**config.mk**
```make
export PLATFORM = ihp-sg13g2
export DESIGN_NAME = period_meter
export DESIGN_NICKNAME = d
export VERILOG_FILES = /design/src/rtl/period_meter_pkg.sv /design/src/rtl/edge_sync.sv /design/src/rtl/period_meter.sv
export SDC_FILE = /design/constraint.sdc
export NUM_CORES = 1
export LEC_CHECK = 0
export ABC_AREA = 1
export BUFFER_PORTS_ARGS = -buffer_cell sg13g2_buf_1
export CAP_MARGIN = 5
export CORE_ASPECT_RATIO = 0.5
export CORE_MARGIN = 20
export CORE_UTILIZATION = 52
export DETAILED_ROUTE_END_ITERATION = 6
export HOLD_SLACK_MARGIN = 0.06
export PLACE_DENSITY = 0.8
export SKIP_CTS_REPAIR_TIMING = 1
export SLEW_MARGIN = 20
export SYNTH_ARGS = -nofsm -noshare
export SYNTH_HDL_FRONTEND = slang
export SYNTH_SLANG_ARGS = --single-unit
```
**constraint.sdc**
```tcl
create_clock -name clk_i -period 2.4 [get_ports clk_i]
set_clock_uncertainty 0.1 [all_clocks]
set_input_delay 0.48 -clock clk_i [delete_from_list [all_inputs] [get_ports clk_i]]
set_output_delay 0.48 -clock clk_i [all_outputs]
set_load 0.05 [all_outputs]
```
**src/rtl/period_meter_pkg.sv**
```systemverilog
// rtl/period_meter_pkg.sv - shared types and defaults for the period meter
package period_meter_pkg;

   localparam int DEFAULT_CNT_W = 32;

   typedef enum logic {
      ST_IDLE    = 1'b0,
      ST_MEASURE = 1'b1
   } meas_state_e;

endpackage

```
**src/rtl/edge_sync.sv**
```systemverilog
// rtl/edge_sync.sv - two-flop synchronizer with registered-level edge detection
module edge_sync (
   input  logic clk_i,
   input  logic reset,
   input  logic d_i,
   output logic level_o,
   output logic rise_o,
   output logic fall_o
);

   logic sync1_q;
   logic sync2_q;
   logic prev_q;

   always_ff @(posedge clk_i) begin
      if (reset) begin
         sync1_q <= 1'b0;
         sync2_q <= 1'b0;
         prev_q  <= 1'b0;
      end else begin
         sync1_q <= d_i;
         sync2_q <= sync1_q;
         prev_q  <= sync2_q;
      end
   end

   // Both edges come from the same flop pair, so rise and fall share one latency.
   assign level_o = sync2_q;
   assign rise_o  = sync2_q & ~prev_q;
   assign fall_o  = ~sync2_q & prev_q;

endmodule

```
**src/rtl/period_meter.sv**
```systemverilog
// rtl/period_meter.sv - measures period and high time of an asynchronous signal in clk_i cycles
module period_meter
   import period_meter_pkg::*;
#(
   parameter int          CNT_W       = DEFAULT_CNT_W,
   parameter int unsigned TIMEOUT_CYC = 50000000
) (
   input  logic             clk_i,
   input  logic             reset,
   input  logic             sig_i,
   output logic [CNT_W-1:0] period_o,
   output logic [CNT_W-1:0] high_o,
   output logic             valid_o,
   output logic             timeout_o,
   output logic             locked_o
);

   if (TIMEOUT_CYC == 0 || (64'(TIMEOUT_CYC) >> CNT_W) != 64'd0) begin : g_cfg_check
      $error("period_meter: TIMEOUT_CYC must be nonzero and fit in CNT_W bits");
   end

   localparam logic [CNT_W-1:0] TIMEOUT_CNT = CNT_W'(TIMEOUT_CYC);
   localparam logic [CNT_W-1:0] ONE         = CNT_W'(1);

   logic sig_rise;
   logic sig_fall;
   logic unused_level;

   edge_sync u_edge_sync (
      .clk_i   (clk_i),
      .reset   (reset),
      .d_i     (sig_i),
      .level_o (unused_level),
      .rise_o  (sig_rise),
      .fall_o  (sig_fall)
   );

   meas_state_e      state_q;
   logic [CNT_W-1:0] cnt_q;
   logic [CNT_W-1:0] high_cap_q;
   logic [CNT_W-1:0] period_q;
   logic [CNT_W-1:0] high_q;
   logic             valid_q;
   logic             timeout_q;
   logic             locked_q;

   always_ff @(posedge clk_i) begin
      if (reset) begin
         state_q    <= ST_IDLE;
         cnt_q      <= '0;
         high_cap_q <= '0;
         period_q   <= '0;
         high_q     <= '0;
         valid_q    <= 1'b0;
         timeout_q  <= 1'b0;
         locked_q   <= 1'b0;
      end else begin
         valid_q <= 1'b0;
         case (state_q)
            ST_IDLE: begin
               if (sig_rise) begin
                  state_q    <= ST_MEASURE;
                  cnt_q      <= ONE;
                  high_cap_q <= '0;
                  locked_q   <= 1'b1;
               end
            end
            ST_MEASURE: begin
               // A rise landing on the timeout cycle still closes the period normally.
               if (sig_rise) begin
                  period_q   <= cnt_q;
                  high_q     <= high_cap_q;
                  cnt_q      <= ONE;
                  high_cap_q <= '0;
                  valid_q    <= 1'b1;
                  timeout_q  <= 1'b0;
               end else if (cnt_q == TIMEOUT_CNT) begin
                  state_q    <= ST_IDLE;
                  cnt_q      <= '0;
                  high_cap_q <= '0;
                  period_q   <= '0;
                  high_q     <= '0;
                  timeout_q  <= 1'b1;
                  locked_q   <= 1'b0;
               end else begin
                  cnt_q <= cnt_q + ONE;
                  if (sig_fall) begin
                     high_cap_q <= cnt_q;
                  end
               end
            end
            default: begin
               state_q <= ST_IDLE;
            end
         endcase
      end
   end

   assign period_o  = period_q;
   assign high_o    = high_q;
   assign valid_o   = valid_q;
   assign timeout_o = timeout_q;
   assign locked_o  = locked_q;

endmodule
```
==> summary.txt <==
Run status
  • Status: complete, but fails checks
  • Violated checks: fanout limit

Clock tree
  • Clock root cell: buf_8
  • CTS buffer count: 49
  • Num Clock Sinks: 135
  • H-tree levels: 5
  • CTS Buffer Depth: 3
  • CTS tree: built
  • Skew-Pair Late Insertion Delay: 0.36 ns
  • Register clock-pin slew on the reported worst setup and hold paths: 0.02 ns

Timing
  • Setup ws final: 0.1165 ns
  • Max Clock Freq: 437.9 MHz
  • Max-fanout violation count: 1
  • Final Max Slew Viols: 0
  • RSZ-0062 raised after global routing: false
  • Tmin final: 2.284 ns
  • Worst slew pin tran: 0.3577 ns
  • Tcrit/Tclk final: 95.15%
  • Final setup viols: 0
  • Setup_tns: 0 ns
  • Slew HR: 85.73%
  • Final-report hold violation count: 0

Placement
  • Post-Place Cells: 804
  • Setup WS pre-CTS: 0.2032 ns
  • Number of buffers added on ports: 69
  • GPL Wtd Cong: 0.4801
  • Dpl hpwl: 15.10 mm

Synth
  • Largest family of logic cells by synthesized area: simple AND/OR/NAND/NOR gates
  • Cells after Synth: 588
  • Post-synthesis register bit count: 135
  • Fraction of the mapped netlist area in simple logic gates: 18.18%
  • Compound-Gate Fraction of Synth Area: 13.40%
  • Unique masters post-synth: 28
  • Post-synthesis xor/xnor area fraction: 0.1374%
  • Yosys warns: 1
  • Mapped Area: 0.01057 sq mm
  • Synth Area per Inst: 17.98 sq um
  • Register area share after synthesis: 62.58%
  • Mux cell area share after synthesis: 0%

Critical path
  • R2r setup slk: 0.12 ns
  • Crit path launch: cnt_q[0]
  • R2r endpoint: cnt_q[31]
  • CP Data Required Time: 2.54 ns
  • Crit start category: flip-flop
  • Reg2reg start: cnt_q[0]
  • CP max stage cell: dfrbpq_1
  • Worst Setup EP: cnt_q[31]
  • Arr. time, crit path: 2.43 ns
  • CP peak stage delay: 0.24 ns
  • CP Cell Sequence: nand2_2 > nor2_2 > nand3_1 > nor3_2 > nand3_1 > nor3_2 > nand3_1 > nor3_2 > nand3_1 > nor3_2 > nand3_1 > nand2b_2 > nor2b_2
  • CP Capture Type: flip-flop
  • CP max FO: 5
  • CP most frequent cell: nand3_1
  • Setup CP Type: reg -> reg
  • Reg2Reg Depth: 13

Run
  • Max-Cap Viols: 0

Drt
  • Iter 0 DRT Violations: 266
  • Metal4 wire len: 764 microns
  • Final WL: 20.65 mm
  • WL Metal2: 10.63 mm
  • Vias per cell: 5.677
  • WL Metal3: 9.261 mm
  • Vias: 4882
  • Remaining DRCs: 0
  • Final ANT Viol Nets: 0
  • DRT Pass-1 Iters: 4
  • WL/cell: 24.01 microns

Floorplan
  • Die width: 241.6 microns
  • Die ar.: 0.03403 sq mm
  • Die height: 140.8 microns
  • Tap cells: 0
  • I/O pin count: 70
  • Rows: 25
  • Core ar.: 0.01901 sq mm
  • Initial Utilization: 55.62%

Layout
  • Layout Nets: 858
  • Antenna cell count: 0
  • Area grow syn2layout: 28.87%
  • Share of cells above drive strength 1: 7.558%
  • Fin cells: 860

Global routing
  • Metal2 global-route usage: 20.00%
  • GRT Overall Usage: 8.198%
  • Largest net degree at the start of global routing: 17
  • Metal3 Usage GRT: 13.29%
  • Metal4 Use GR: 0.3405%
  • Initial antenna violation count: 0
  • Vias in the first global route: 5086
  • Congestion Overflow GR: 0
  • First-pass GRT wire length: 32.84 mm
  • Busiest grt layer: Metal2

Power
  • Leak Pwr: 421.7 nW
  • Pwr dens: 436.1 mW/mm^2
  • Peak VDD IR: 7083 uV
  • Total power: 5.941 mW

Min path
  • Hold/Removal Path Class: reg -> reg
  • Hold Startpoint: u_edge_sync.sync1_q
[layer usage]
layer   share of wire (%)  vias to the layer above
Metal1                  -                     2560
Metal2                 51                     2189
Metal3                 45                      133
Metal4                3.7                        0
Metal5                  0                        -
[stage by stage]
| step | util [%] | area (sq um) | hold slack [ns] |
|---|---|---|---|
| finish | 71.68 | 13620 | 0.1580 |
| global route | 71.68 | 13620 | 0.1360 |
| CTS | 71.68 | 13620 | 0.1493 |
| detailed placement | 63.56 | 12080 | 0.1523 |
| global placement | 63.56 | 12080 | 0.1500 |
| floorplan | - | 11540 | 0.1464 |
[cell usage after synthesis]
library cell / count / area, sq um
buf_8: 4 / 94.35
a22oi_1: 88 / 954.7
nor3_2: 4 / 65.32
nor2_1: 115 / 834.6
or4_1: 1 / 14.52
a221oi_1: 3 / 43.55
nand2b_1: 2 / 18.14
nand2_2: 2 / 21.77
and2_1: 3 / 27.22
nand2b_2: 1 / 14.52
nor3_1: 19 / 172.4
a21oi_1: 33 / 299.4
xnor2_1: 1 / 14.52
nor2b_1: 5 / 45.36
buf_1: 40 / 290.3
nor4_1: 3 / 32.66
dfrbpq_1: 135 / 6613
buf_4: 1 / 14.52
nand3_1: 24 / 217.7
nand4_1: 4 / 43.55
inv_1: 36 / 196.0
nor2_2: 2 / 21.77
nand2_1: 40 / 290.3
nand3b_1: 3 / 38.10
nor2b_2: 2 / 25.40
and3_1: 3 / 38.10
o21ai_1: 13 / 117.9
tiehi: 1 / 7.258
[power by group]
part	switching, mW	total (mW)	internal [mW]
combinational	0.0823	0.0983	0.0159
sequential	0.00460	3.06	3.06
clock	0.799	2.78	1.98
[registers in the layout, indices dropped and copies added (netlist names)]
signal / flops
locked_o: 1
timeout_o: 1
u_edge_sync.level_o: 1
state_q: 1
period_o: 32
cnt_q: 32
high_o: 32
u_edge_sync.sync1_q: 1
valid_o: 1
high_cap_q: 32
u_edge_sync.prev_q: 1
[cell usage in the layout (no fill, tap or decap), types with 4 or more instances in the layout]
cell type | netlist | layout
a22oi_1 | 88 | 88
o21ai_1 | 13 | 13
buf_16 | 0 | 16
nand3_1 | 24 | 24
nand4_1 | 4 | 4
tiehi | 1 | 135
nor3_2 | 4 | 4
nor3_1 | 19 | 19
buf_8 | 4 | 33
buf_2 | 0 | 4
buf_1 | 40 | 122
nand2_1 | 40 | 40
a21oi_1 | 33 | 33
dfrbpq_1 | 135 | 135
nor2_1 | 115 | 115
nor2b_1 | 5 | 5
inv_1 | 36 | 43
[cell families (layout without fill, tap and decap cells)]
| family | count (synthesis) | count (layout) |
|---|---|---|
| compound gates | 137 | 137 |
| xor+xnor | 1 | 1 |
| buf+inv | 81 | 219 |
| flops | 135 | 135 |
| other cells | 1 | 135 |
| simple gates | 233 | 233 |
[critical path, delay by kind of cell (launching register included)]
kind             cells  cell delay (ns)
DFF                  1             0.24
and+or+nand+nor     13             1.82
[area by class of cell]
type / instances / area [sq um]
clock buffers: 49 / 1504
clock inverters: 7 / 38.10
fillers: 826 / 5383
inverters: 36 / 196.0
multi-input cells: 371 / 3355
flip-flops and latches: 135 / 6613
tie cells: 135 / 979.8
repair buffers: 127 / 936.2
[worst min-delay path by stage]
stage | to | slack, ns | cells after the start
after floorplan | u_edge_sync.level_o | 0.15 | 1
after global placement | u_edge_sync.level_o | 0.15 | 1
after detailed placement | u_edge_sync.level_o | 0.15 | 1
after CTS | u_edge_sync.sync1_q | 0.15 | 2
after global routing | u_edge_sync.sync1_q | 0.14 | 2
final | u_edge_sync.level_o | 0.16 | 1
(Power assumes the default switching activity.)
